===== src/rtl/rtc_pkg.sv =====
// rtc_pkg
//   Shared constants and types for the time-of-day chain.
//   - DEF_* : default field width, moduli and day-counter width
//   - NOON  : hour at which the 12 h display switches to pm
//   - time_t: {sec, min, hour} bundle at the default field width
package rtc_pkg;

  localparam int DEF_FIELD_W  = 6;
  localparam int DEF_SEC_MOD  = 60;
  localparam int DEF_MIN_MOD  = 60;
  localparam int DEF_HOUR_MOD = 24;
  localparam int DEF_DAY_W    = 16;
  localparam int NOON         = 12;

  typedef struct packed {
    logic [DEF_FIELD_W-1:0] sec;
    logic [DEF_FIELD_W-1:0] min;
    logic [DEF_FIELD_W-1:0] hour;
  } time_t;

endpackage


===== src/rtl/rtc_mod_counter.sv =====
// rtc_mod_counter
//   One modulus-MOD stage of the time chain.
//   Ports:
//     clock, reset : rising-edge clock, asynchronous active-high reset
//     inc          : advance by one (wraps MOD-1 -> 0)
//     load         : load load_val (takes priority over inc)
//     load_val     : value to load, already range-checked by the caller
//     count        : current value, 0..MOD-1
//     wrap         : count is at its terminal value MOD-1; the next stage
//                    advances on (wrap & inc)
module rtc_mod_counter #(
  parameter int MOD = 60,
  parameter int W   = 6
) (
  input  logic         clock,
  input  logic         reset,
  input  logic         inc,
  input  logic         load,
  input  logic [W-1:0] load_val,
  output logic [W-1:0] count,
  output logic         wrap
);

  localparam logic [W-1:0] LAST = W'(MOD - 1);

  assign wrap = (count == LAST);

  // NOTE: state is updated with non-blocking assignments so every stage
  // samples its neighbours' pre-edge values and the cascade resolves in one edge.
  always_ff @(posedge clock or posedge reset) begin
    if (reset) begin
      count <= '0;
    end else if (load) begin
      count <= load_val;
    end else if (inc) begin
      count <= wrap ? '0 : count + W'(1);
    end
  end

endmodule


===== src/rtl/rtc_time_chain.sv =====
// rtc_time_chain
//   sec/min/hour time-of-day chain with day counter, run/tick gate,
//   validated atomic set handshake and 12/24 h display mapping.
//   Optional alarm compare is built when RTC_ALARM_EN is defined.
//   Ports:
//     clock, reset          : rising-edge clock, async active-high reset
//     tick, run             : time advances on tick&run (unless a set is accepted)
//     mode_12h              : selects 12 h mapping for disp_hour/pm
//     set_valid/set_ready   : set handshake; ready drops one cycle after accept
//     set_sec/min/hour      : load values (hour in 24 h encoding)
//     set_err               : one-cycle pulse after an out-of-range set
//     count_sec/min/hour    : current time
//     disp_hour, pm         : display hour and pm flag
//     day_count, day_carry  : days elapsed; pulse after hour rollover
//     alarm_wr, alarm_sec/min/hour, alarm_on, alarm_hit : RTC_ALARM_EN only
module rtc_time_chain
  import rtc_pkg::*;
#(
  parameter int FIELD_W  = DEF_FIELD_W,
  parameter int SEC_MOD  = DEF_SEC_MOD,
  parameter int MIN_MOD  = DEF_MIN_MOD,
  parameter int HOUR_MOD = DEF_HOUR_MOD,
  parameter int DAY_W    = DEF_DAY_W
) (
  input  logic               clock,
  input  logic               reset,
  input  logic               tick,
  input  logic               run,
  input  logic               mode_12h,
  input  logic               set_valid,
  output logic               set_ready,
  input  logic [FIELD_W-1:0] set_sec,
  input  logic [FIELD_W-1:0] set_min,
  input  logic [FIELD_W-1:0] set_hour,
  output logic               set_err,
  output logic [FIELD_W-1:0] count_sec,
  output logic [FIELD_W-1:0] count_min,
  output logic [FIELD_W-1:0] count_hour,
  output logic [FIELD_W-1:0] disp_hour,
  output logic               pm,
  output logic [DAY_W-1:0]   day_count,
`ifdef RTC_ALARM_EN
  input  logic               alarm_wr,
  input  logic [FIELD_W-1:0] alarm_sec,
  input  logic [FIELD_W-1:0] alarm_min,
  input  logic [FIELD_W-1:0] alarm_hour,
  input  logic               alarm_on,
  output logic               alarm_hit,
`endif
  output logic               day_carry
);

  // Limits carry one extra bit so a modulus of exactly 2^FIELD_W still
  // compares correctly against a full-width load value.
  localparam logic [FIELD_W:0]   SEC_LIM   = (FIELD_W+1)'(SEC_MOD);
  localparam logic [FIELD_W:0]   MIN_LIM   = (FIELD_W+1)'(MIN_MOD);
  localparam logic [FIELD_W:0]   HOUR_LIM  = (FIELD_W+1)'(HOUR_MOD);
  localparam logic [FIELD_W-1:0] NOON_F    = FIELD_W'(NOON);
  localparam bit                 HAS_12H   = (HOUR_MOD == 24);

  logic accept, in_range, load, advance;
  logic sec_wrap, min_wrap, hour_wrap;
  logic min_inc, hour_inc, day_inc;

  assign accept   = set_valid & set_ready;
  assign in_range = ({1'b0, set_sec}  < SEC_LIM) &
                    ({1'b0, set_min}  < MIN_LIM) &
                    ({1'b0, set_hour} < HOUR_LIM);
  assign load     = accept & in_range;
  // A set in the same cycle wins; the tick is dropped, not deferred.
  assign advance  = tick & run & ~accept;
  assign min_inc  = advance & sec_wrap;
  assign hour_inc = min_inc & min_wrap;
  assign day_inc  = hour_inc & hour_wrap;

  rtc_mod_counter #(.MOD(SEC_MOD), .W(FIELD_W)) u_sec (
    .clock    (clock),
    .reset    (reset),
    .inc      (advance),
    .load     (load),
    .load_val (set_sec),
    .count    (count_sec),
    .wrap     (sec_wrap)
  );

  rtc_mod_counter #(.MOD(MIN_MOD), .W(FIELD_W)) u_min (
    .clock    (clock),
    .reset    (reset),
    .inc      (min_inc),
    .load     (load),
    .load_val (set_min),
    .count    (count_min),
    .wrap     (min_wrap)
  );

  rtc_mod_counter #(.MOD(HOUR_MOD), .W(FIELD_W)) u_hour (
    .clock    (clock),
    .reset    (reset),
    .inc      (hour_inc),
    .load     (load),
    .load_val (set_hour),
    .count    (count_hour),
    .wrap     (hour_wrap)
  );

  // Handshake: ready low only in the settle slot right after an accept.
  always_ff @(posedge clock or posedge reset) begin
    if (reset) begin
      set_ready <= 1'b1;
      set_err   <= 1'b0;
    end else begin
      set_ready <= ~accept;
      set_err   <= accept & ~in_range;
    end
  end

  always_ff @(posedge clock or posedge reset) begin
    if (reset) begin
      day_count <= '0;
      day_carry <= 1'b0;
    end else begin
      day_carry <= day_inc;
      if (day_inc) day_count <= day_count + DAY_W'(1);
    end
  end

  // NOTE: every output of this block is given a default first so no path
  // leaves a value unassigned and no latch is inferred.
  always_comb begin
    disp_hour = count_hour;
    pm        = 1'b0;
    if (HAS_12H && mode_12h) begin
      pm = (count_hour >= NOON_F);
      if (count_hour == '0)         disp_hour = NOON_F;
      else if (count_hour > NOON_F) disp_hour = count_hour - NOON_F;
    end
  end

`ifdef RTC_ALARM_EN
  logic [FIELD_W-1:0] alm_sec_q, alm_min_q, alm_hour_q;
  logic [FIELD_W-1:0] sec_nx, min_nx, hour_nx;

  // Time the chain will show after this edge if it advances.
  assign sec_nx  = sec_wrap ? '0 : count_sec + FIELD_W'(1);
  assign min_nx  = sec_wrap ? (min_wrap ? '0 : count_min + FIELD_W'(1)) : count_min;
  assign hour_nx = (sec_wrap & min_wrap) ?
                   (hour_wrap ? '0 : count_hour + FIELD_W'(1)) : count_hour;

  always_ff @(posedge clock or posedge reset) begin
    if (reset) begin
      alm_sec_q  <= '0;
      alm_min_q  <= '0;
      alm_hour_q <= '0;
      alarm_hit  <= 1'b0;
    end else begin
      if (alarm_wr) begin
        alm_sec_q  <= alarm_sec;
        alm_min_q  <= alarm_min;
        alm_hour_q <= alarm_hour;
      end
      // Only a tick-advance can fire; a set landing on the alarm cannot.
      alarm_hit <= advance & alarm_on & (sec_nx == alm_sec_q) &
                   (min_nx == alm_min_q) & (hour_nx == alm_hour_q);
    end
  end
`endif

endmodule


===== config.mk =====
export PLATFORM = asap7
export DESIGN_NAME = rtc_time_chain
export DESIGN_NICKNAME = d
export VERILOG_FILES = /design/src/rtl/rtc_pkg.sv /design/src/rtl/rtc_mod_counter.sv /design/src/rtl/rtc_time_chain.sv
export SDC_FILE = /design/constraint.sdc
export NUM_CORES = 1
export LEC_CHECK = 0
export BUFFER_PORTS_ARGS = -buffer_cell BUFx2_ASAP7_75t_R
export CAP_MARGIN = 20
export CORE_AREA = 0.5 0.5 9.9 10.1
export CORNER = TC
export CTS_CLUSTER_DIAMETER = 20
export DETAILED_ROUTE_END_ITERATION = 7
export DIE_AREA = 0 0 10.4 10.6
export GPL_ROUTABILITY_DRIVEN = 1
export HOLD_SLACK_MARGIN = 5.0
export PLACE_DENSITY_LB_ADDON = 0.2
export SLEW_MARGIN = 20
export SYNTH_ARGS = -nofsm -noshare
export SYNTH_HDL_FRONTEND = slang
export SYNTH_SLANG_ARGS = --single-unit

===== constraint.sdc =====
# times in ps, capacitances in fF
create_clock -name clock -period 290 [get_ports clock]
set_clock_uncertainty 15 [all_clocks]
set_input_delay 58 -clock clock [delete_from_list [all_inputs] [get_ports clock]]
set_output_delay 58 -clock clock [all_outputs]
set_load 5 [all_outputs]

==> results of run 1 <==
cell usage in the layout, fill, tap and decap left out, drive strengths merged, types with 2 or more instances in the layout:
cell       Yosys  routed
OA211          7       7
XNOR2         17      17
OA31           3       3
BUF           11     159
OR5            8       8
DFFASRHQN     37      37
INV           46      46
OR4            9       9
AND3           9       9
NAND2          6       6
OR2           10      10
NOR2          13      13
AOI211         2       2
TIEHI          1      37
AOI21          9       9
AO21          11      11
AND2           7       7
OA222          2       2
AO221          2       2
OR3           15      15
AND4           7       7
OA21          10      10
power by group:
part / leakage, nW / total, W / internal [W] / switching [W]
combinational: 35.1 / 0.000350 / 0.000172 / 0.000178
sequential: 6.63 / 0.000176 / 0.000160 / 0.0000160
clock: 1.13 / 0.000106 / 0.0000549 / 0.0000506
path summary, 6_finish.rpt:
| path | from | end | slack [ps] |
|---|---|---|---|
| max reg2reg | day_count[2]$_DFFE_PP0P_ | day_count[13]$_DFFE_PP0P_ | -30 |
| min | set_min[5] | u_min.count[5]$_DFFE_PP0P_ | 8 |
| max in group asynchronous | reset | u_hour.count[2]$_DFFE_PP0P_ | 166 |
| min reg2reg | day_count[15]$_DFFE_PP0P_ | day_count[15]$_DFFE_PP0P_ | 50 |
| max | u_hour.count[3]$_DFFE_PP0P_ | disp_hour[2] | -38 |
| min in group asynchronous | reset | u_min.count[0]$_DFFE_PP0P_ | 14 |
state kept, by name (all words and copies together) (netlist names):
| register | count |
|---|---|
| day_carry | 1 |
| u_hour.count | 6 |
| set_ready | 1 |
| day_count | 16 |
| u_sec.count | 6 |
| u_min.count | 6 |
| set_err | 1 |
cells in the mapped netlist (2+ instances only):
library cell   n  share of area (%)
AND2x2         7                1.8
BUFx6f         3                1.3
AOI21x1        9                3.0
AND4x1         7                2.1
OR4x2          3                1.0
AOI211x1       2                1.0
INVx1         41                5.2
OR5x1          8                2.7
BUFx2          7                1.5
OA31x2         3                1.9
INVx2          5               0.84
AND3x1         9                2.3
NOR2x1        13                3.3
OA21x2        10                3.0
XNOR2x2       13                6.0
DFFASRHQNx1   37                 41
OR4x1          6                1.8
AO221x1        2               0.84
OR3x1         15                3.8
OR2x2          9                2.3
AO21x1        11                2.8
OA222x2        2                1.0
XNOR2x1        4                2.0
NAND2x1        6                1.5
OA211x2        7                2.4
per-stage QoR:
stage               instances  setup slack [ps]  util [%]  TNS, ps  hold WS [ps]
floorplan                 286            -47.45         -   -311.2         40.34
global placement          474            -39.38     54.04   -408.8         50.61
detailed placement        474            -44.81     54.04   -471.2         52.35
CTS                       498            -37.45     57.51   -558.5         6.590
global route              504            -47.15     58.55   -689.5         5.060
finish                    504            -37.58     58.55   -522.0         7.534
logic make-up (layout without fill, tap and decap cells):
kind of cell / after synthesis / in the layout / synth area share [%]
buf+inv: 57 / 205 / 9.022
xor+xnor: 17 / 17 / 8.052
other cells: 1 / 37 / 0.1265
simple gates: 86 / 86 / 23.61
compound gates: 52 / 52 / 18.63
flops: 37 / 37 / 40.56
cell type report:
| class | count | share of cell area [%] |
|---|---|---|
| multi-input cells | 155 | 34.50 |
| flip-flops and latches | 37 | 27.14 |
| repair buffers | 151 | 25.36 |
| inverters | 46 | 4.147 |
| well taps | 70 | 3.949 |
| tie cells | 37 | 3.131 |
| clock buffers | 8 | 1.777 |
routing by layer:
metal / up-vias / global-route usage (%) / wire length, µm
M1: 1178 / - / -
M2: 1613 / 20.35 / 289
M3: 190 / 18.77 / 400
M4: 32 / 2.727 / 74
M5: 0 / 2.227 / 21
M6: 0 / 0 / 0
M7: - / 0 / 0
worst min-delay path, cell delays in order:
cell and delay [ps]:
BUFx2 16, INVx1 10, AOI21x1 10
repair_timing:
item | CTS | global route
hold buffers | 2 | 0
pin swaps | 33 | 15
gates resized for setup | 23 | 10
setup endpoints to repair | 27 | 30
hold endpoints to repair | 2 | 0
setup buffers | 14 | 6
==> summary.txt, run 1 <==
CP Max Fanout - 4
Total power - 0.0006311 W
Crit path depth - 6
Post-synthesis cell type count - 36
Via count - 3,013
Power Density - 12,210 nW/µm²
Post-Place Cell Area - 47.71 µm²
GRT Total Usage - 9.046%
Rows - 35
Gpl congestion - 0.5252
Die span in x - 10.40 µm
FFs w/ async S/R, synth - 100.0%
Area of the multi-input gates - 17.83 µm²
Syn_area_per_cell - 0.1383 µm²
Global-route wire length before repair - 1289 µm
WL/cell - 1.562 µm
Final setup margin - -37.58 ps
Die H - 10.60 µm
Hold Path Class - in -> reg
Max Cap Violations - 0
Synth warnings - 1
CP required - 217 ps
Fin area - 51.69 µm²
FF/Latch Area - 14.03 µm²
CP max-delay cell - DFFASRHQNx1
Min Tclk post-route - 327.6 ps
CP Capture Type - primary output
Number of buffers and inverters on the critical path - 2
IO Count - 68
Fin nets - 457
Port Buf Inserts - 67
Core box area - 88.28 µm²
Reg clk slew, reported paths - 34 ps
Number of global-route vias before repair - 2,861
Max incr delay on CP - 70 ps
Cts bufs inserted - 5
CTS sink count - 37
Cell mode on critical path - OA21x2
Violated checks - negative setup slack
First-pass detailed-route iteration total - 2
DIE AREA - 110.2 µm²
Worst-margin pin slew - 129.8 ps
Grt total ovfl - 0
Hold Path Depth - 3
Drt drc - 0
Fmax - 3.053 GHz
Synth Flop Type - DFFASRHQNx1
R2R depth - 5
Area growth syn-to-layout - 49.45%
Post-route ant nets - 0
Maximum vdd drop - 2.803 mV
Tcrit/Tclk final - 113.0%
Hold Fails Final Rpt - 0
DP Wirelength - 629.6 µm
CP Launch Type - flop
Cell area after synthesis - 34.58 µm²
CP arrival - 255 ps
Leakage - 42.89 nW
Crit-path leading delay family - compound AO/OA/AOI/OAI gates
Crit Path Category - reg -> out
Final setup fails - 25
Register area share after synthesis - 40.56%
Largest net degree at the start of global routing - 15
Number of vias per cell - 5.978
Status - complete, but fails checks
Routed WL - 787 µm
#FFs+latches synth - 37
Antenna diode count - 0
Initial core utilization - 39.17%
Clock root buffer - BUFx2
Max Buffers Root-to-Sink - 2
Share of cells above drive strength 1 - 53.00%
CTS tree - done
CTS H-tree depth - 2
Synthesized instance count - 250
# fillers - 494
CP Cell Sequence - BUFx6f, OA21x2, AO21x1, OA21x2, OA21x2, BUFx6f
Max Slew Vio Count - 0
Slew margin rel. - 59.44%
Clk Latency, worst-skew pair - 54 ps
Initial detailed-routing violation count - 51
RSZ-0062 raised after global routing - yes
No activity file was read; power rests on OpenSTA's default activity.
==> run 2, diff against run 1 <==
--- a/config.mk
+++ b/config.mk
@@ -16,4 +16,5 @@
 export HOLD_SLACK_MARGIN = 5.0
 export PLACE_DENSITY_LB_ADDON = 0.2
+export REMOVE_ABC_BUFFERS = 1
 export SLEW_MARGIN = 20
 export SYNTH_ARGS = -nofsm -noshare
==> constraint.sdc (replaced) <==
# times in ps, capacitances in fF
create_clock -name clock -period 350 [get_ports clock]
set_clock_uncertainty 15 [all_clocks]
set_input_delay 17.5 -clock clock [delete_from_list [all_inputs] [get_ports clock]]
set_output_delay 17.5 -clock clock [all_outputs]
set_load 5 [all_outputs]
==> run 2 against run 1 <==
Effect of this change:
- the flow now finishes without violations
- critical path depth down 1
- total power down 24%
- non-clock buffer count down 13
- sequential cell count unchanged
- cell count down 2.6%
- utilization down 3.6 points
- die area unchanged
- via count down 0.63%
- first-iteration DRC count down 20%
- count of clock-buffer cells in the layout down 1
==> summary.txt, run 2 (same netlist as run 1, synthesis figures left out) <==
Max incr delay on CP - 67 ps
Routed WL - 747 µm
Total power - 0.0004805 W
Crit-path leading delay family - simple AND/OR/NAND/NOR gates
Gpl congestion - 0.5604
FF/Latch Area - 14.03 µm²
M3 WL post-DR - 374 µm
Clk Latency, worst-skew pair - 55 ps
Commonest non-fill, non-tap cell in the layout - BUFx2
Global-route wire length before repair - 1250 µm
DIE AREA - 110.2 µm²
Share of cells above drive strength 1 - 49.64%
FF-to-FF setup slack - 9 ps
Initial core utilization - 39.17%
Min Tclk post-route - 340.7 ps
Largest net degree at the start of global routing - 22
Slew margin rel. - 52.02%
Cell mode on critical path - OR5x1
CP Max Fanout - 9
Fmax - 2.935 GHz
WL/cell - 1.521 µm
Crit Path Category - reg -> reg
Antenna diode count - 0
CP Cell Sequence - OR5x1, OR5x1, OR4x2, OR5x1, XNOR2x1
CP arrival - 361 ps
Pre-CTS setup slack - 7.795 ps
Number of global-route vias before repair - 2,845
Reg clk slew, reported paths - 38 ps
Initial detailed-routing violation count - 41
Status - finished, final reports clean
CP Launch Type - flop
WL M2 - 286 µm
Drt drc - 0
Clock root buffer - BUFx2
GRT Total Usage - 8.601%
CTS tree - done
Hold Path Class - in -> reg
Hold Fails Final Rpt - 0
Fin nets - 444
# fillers - 502
Grt total ovfl - 0
Maximum vdd drop - 2.519 mV
CTS H-tree depth - 2
M4 WL - 63 µm
Final setup margin - 9.252 ps
CP Capture Type - flop
Die span in x - 10.40 µm
RSZ-0062 raised after global routing - no
Fin cells - 491
Final setup fails - 0
Area of the multi-input gates - 17.41 µm²
Rows - 35
Most frequent cells in the layout - BUFx2, INVx1, DFFASRHQNx1, TIEHIx1, BUFx3
Port Buf Inserts - 67
Largest Register - day_count
Setup bufs post-CTS - 0
Hold slack - 7.983 ps
Power Density - 9914 nW/µm²
Max reg flops - 16
Leakage - 34.76 nW
Via count - 2,994
Tcrit/Tclk final - 97.36%
Post-route ant nets - 0
CP max-delay cell - DFFASRHQNx1
Max Cap Violations - 0
Placed insts - 433
Area growth syn-to-layout - 40.13%
DP Wirelength - 564.9 µm
Die H - 10.60 µm
Core box area - 88.28 µm²
Worst-margin pin slew - 153.5 ps
CTS sink count - 37
Cts bufs inserted - 5
Max Buffers Root-to-Sink - 2
Number of vias per cell - 6.098
IO Count - 68
Number of buffers and inverters on the critical path - 0
Max Slew Vio Count - 0
First-pass detailed-route iteration total - 4
CP required - 371 ps
run 2: final timing paths:
check	start	to	cells past startpoint
max	day_count[4]$_DFFE_PP0P_	day_count[10]$_DFFE_PP0P_	5
min	set_min[3]	u_min.count[3]$_DFFE_PP0P_	4
max reg2reg	day_count[4]$_DFFE_PP0P_	day_count[10]$_DFFE_PP0P_	5
min reg2reg	day_count[15]$_DFFE_PP0P_	day_count[15]$_DFFE_PP0P_	2
max in group asynchronous	reset	set_ready$_DFF_PP1_	5
min in group asynchronous	reset	day_count[6]$_DFFE_PP0P_	4
run 2: metal layers:
metal	part of all wire, %	global-route usage (%)
M2	38	18.61
M3	50	18.37
M4	8.4	2.618
M5	2.9	2.151
M6	0	0
M7	0	0
run 2: repair_timing:
| item | 4_1_cts | 5_1_grt |
|---|---|---|
| gates resized for setup | 0 | 1 |
| setup endpoints to repair | 0 | 4 |
| hold buffers | 49 | 1 |
| hold endpoints to repair | 35 | 1 |
run 2: final cells by class:
class                   instances  area share [%]
multi-input cells             155           35.92
flip-flops and latches         37           28.94
repair buffers                138           21.51
inverters                      46           4.302
well taps                      70           4.212
tie cells                      37           3.339
clock buffers                   7           1.594
clock inverters                 1          0.1805
run 2: per-stage QoR:
stage	area, µm²	util, %	TNS, ps
final	48.46	54.90	0
after global routing	48.46	54.90	0
after CTS	48.38	54.80	0
after detailed placement	43.94	49.78	0
after global placement	43.94	49.78	0
after floorplan	35.12	-	-5.869
run 2: worst reg2reg max path: cells and delay by family (launching register included):
family | cells | stage delay, ps
and+or+nand+nor | 4 | 226
DFF | 1 | 67
xor gates and xnor gates | 1 | 14
run 2: power breakdown:
part           internal [W]  switching (W)
logic              0.000112       0.000136
clock network     0.0000398      0.0000431
registers          0.000132      0.0000171
total              0.000285       0.000196
==> run 3, diff against run 2 <==
RECOVER_POWER = 100   (was default)
==> run 3 against run 2 <==
Effect of this change:
- die area did not move
- critical path depth did not move
- sequential power barely moved
- global-route usage did not move
- utilization fell by 0.43 points
- critical endpoint unchanged
- routed wire length did not move
- largest cell class unchanged
- maximum frequency rose by 0.26%
- cell count did not move
- first-iteration DRC count fell by 7.3%
- worst hold slack improved by 0.31 ps
==> summary.txt, run 3 (same netlist as run 1, synthesis figures left out) <==
Number of vias per cell - 6.084
Gpl congestion - 0.5604
Die span in x - 10.40 µm
Largest net degree at the start of global routing - 22
CP Max Fanout - 9
Hold Path Depth - 4
RSZ-0062 raised after global routing - no
Fmax - 2.942 GHz
Commonest non-fill, non-tap cell in the layout - BUFx2
Number of buffers and inverters on the critical path - 0
Power Density - 9875 nW/µm²
Final setup fails - 0
Max Slew Vio Count - 0
CP Launch Type - flop
Min-delay src - set_min[3]
IO Count - 68
Die H - 10.60 µm
Routed WL - 747 µm
Hold Fails Final Rpt - 0
Reg clk slew, reported paths - 38 ps
WL/cell - 1.521 µm
Most frequent cells in the layout - BUFx2, INVx1, DFFASRHQNx1, TIEHIx1, OR3x1
Post-route ant nets - 0
GRT Total Usage - 8.601%
Slew margin rel. - 53.96%
CP max-delay cell - DFFASRHQNx1
# fillers - 510
CP Cell Sequence - OR5x1, OR5x1, OR4x2, OR5x1, XNOR2x1
Hold slack - 8.292 ps
RR Startpoint - day_count[4]$_DFFE_PP0P_
CP required - 370 ps
M4 WL - 64 µm
Grt total ovfl - 0
Initial detailed-routing violation count - 38
CTS H-tree depth - 2
Max Buffers Root-to-Sink - 2
Hold Path Class - in -> reg
Clk Latency, worst-skew pair - 54 ps
DP Wirelength - 564.9 µm
Global-route wire length before repair - 1250 µm
Drt drc - 0
First-pass detailed-route iteration total - 4
Max incr delay on CP - 66 ps
Rows - 35
Cell mode on critical path - OR5x1
Status - finished, final reports clean
Port Buf Inserts - 67
Placed insts - 433
Crit-path leading delay family - simple AND/OR/NAND/NOR gates
Largest Register - day_count
FF-to-FF setup slack - 10 ps
CTS sink count - 37
FF-to-FF End - day_count[10]$_DFFE_PP0P_
CP Capture Type - flop
Share of cells above drive strength 1 - 48.46%
Via count - 2,987
Worst-margin pin slew - 147.3 ps
Crit Path Category - reg -> reg
Tcrit/Tclk final - 97.10%
Fin cells - 491
Number of global-route vias before repair - 2,845
WL M2 - 284 µm
Max Cap Violations - 0
Core box area - 88.28 µm²
Fin nets - 444
Min-Delay Endpoint - u_min.count[3]$_DFFE_PP0P_
Max reg flops - 16
Initial core utilization - 39.17%
Antenna diode count - 0
DIE AREA - 110.2 µm²
CTS tree - done
Leakage - 33.82 nW
CP arrival - 360 ps
Min Tclk post-route - 339.9 ps
R2R depth - 5
Cts bufs inserted - 5
M3 WL post-DR - 375 µm
Clock root buffer - BUFx2
Maximum vdd drop - 2.512 mV
Area growth syn-to-layout - 39.04%
## run 3: cell count changes in the layout (fill, tap and decap cells not counted)
cell    change
BUFx2      +17
INVx2       -5
BUFx3      -16
BUFx6f      -1
INVx1       +5
## run 3: worst max-delay path by stage
stage                                         from                   endpoint  slack (ps)  cells past startpoint
after CTS                 day_count[4]$_DFFE_PP0P_   day_count[8]$_DFFE_PP0P_         0.7                      6
after global routing      day_count[3]$_DFFE_PP0P_  day_count[10]$_DFFE_PP0P_           1                      5
final                     day_count[4]$_DFFE_PP0P_  day_count[10]$_DFFE_PP0P_          10                      5
after detailed placement  day_count[4]$_DFFE_PP0P_  day_count[15]$_DFFE_PP0P_           8                      5
after global placement    day_count[4]$_DFFE_PP0P_  day_count[15]$_DFFE_PP0P_          10                      5
after floorplan           day_count[2]$_DFFE_PP0P_  day_count[15]$_DFFE_PP0P_          -3                      5
## run 3: cell type report
class                           count  area (µm²)  area share (%)
Clock buffer                        7      0.7727           1.607
Inverter                           46       2.012           4.184
Multi-Input combinational cell    155       17.41           36.20
Clock inverter                      1     0.08748          0.1819
Sequential cell                    37       14.03           29.17
Tie cell                           37       1.618           3.366
Tap cell                           70       2.041           4.245
Timing Repair Buffer              138       10.12           21.04
## run 3: where the power goes
part           internal [W]  switching (W)
Sequential         0.000132      0.0000159
Combinational      0.000108       0.000136
Clock             0.0000398      0.0000430
## run 3: metal layers
layer  track usage [%]  part of all wire [%]
M2               18.61                    38
M3               18.37                    50
M4               2.618                   8.6
M5               2.151                   2.9
M6                   0                     0
M7                   0                     0
## run 3: timing repair
action                                 CTS  global route
endpoints found under the hold margin   35             1
hold buffers                            49             1
gates resized for setup                  0             1
setup endpoints to repair                0             4
setup buffers                            0             0
## run 3: stage by stage
stage	power (W)	cell area [µm²]	TNS, ps	utilization (%)	setup slack (ps)
4_1_cts	0.0004807	48.38	0	54.80	0.7309
2_1_floorplan	0.0003145	35.12	-5.869	-	-2.949
5_1_grt	0.0004907	48.08	0	54.47	1.173
3_3_place_gp	0.0003792	43.94	0	49.78	10.49
6_report	0.0004749	48.08	0	54.47	10.14
3_5_place_dp	0.0003799	43.94	0	49.78	7.795
## run 3: worst register-to-register path, stage by stage, from the launching register on
cell	delay [ps]
DFFASRHQNx1	66
OR5x1	56
OR5x1	49
OR4x2	63
OR5x1	58
XNOR2x1	14
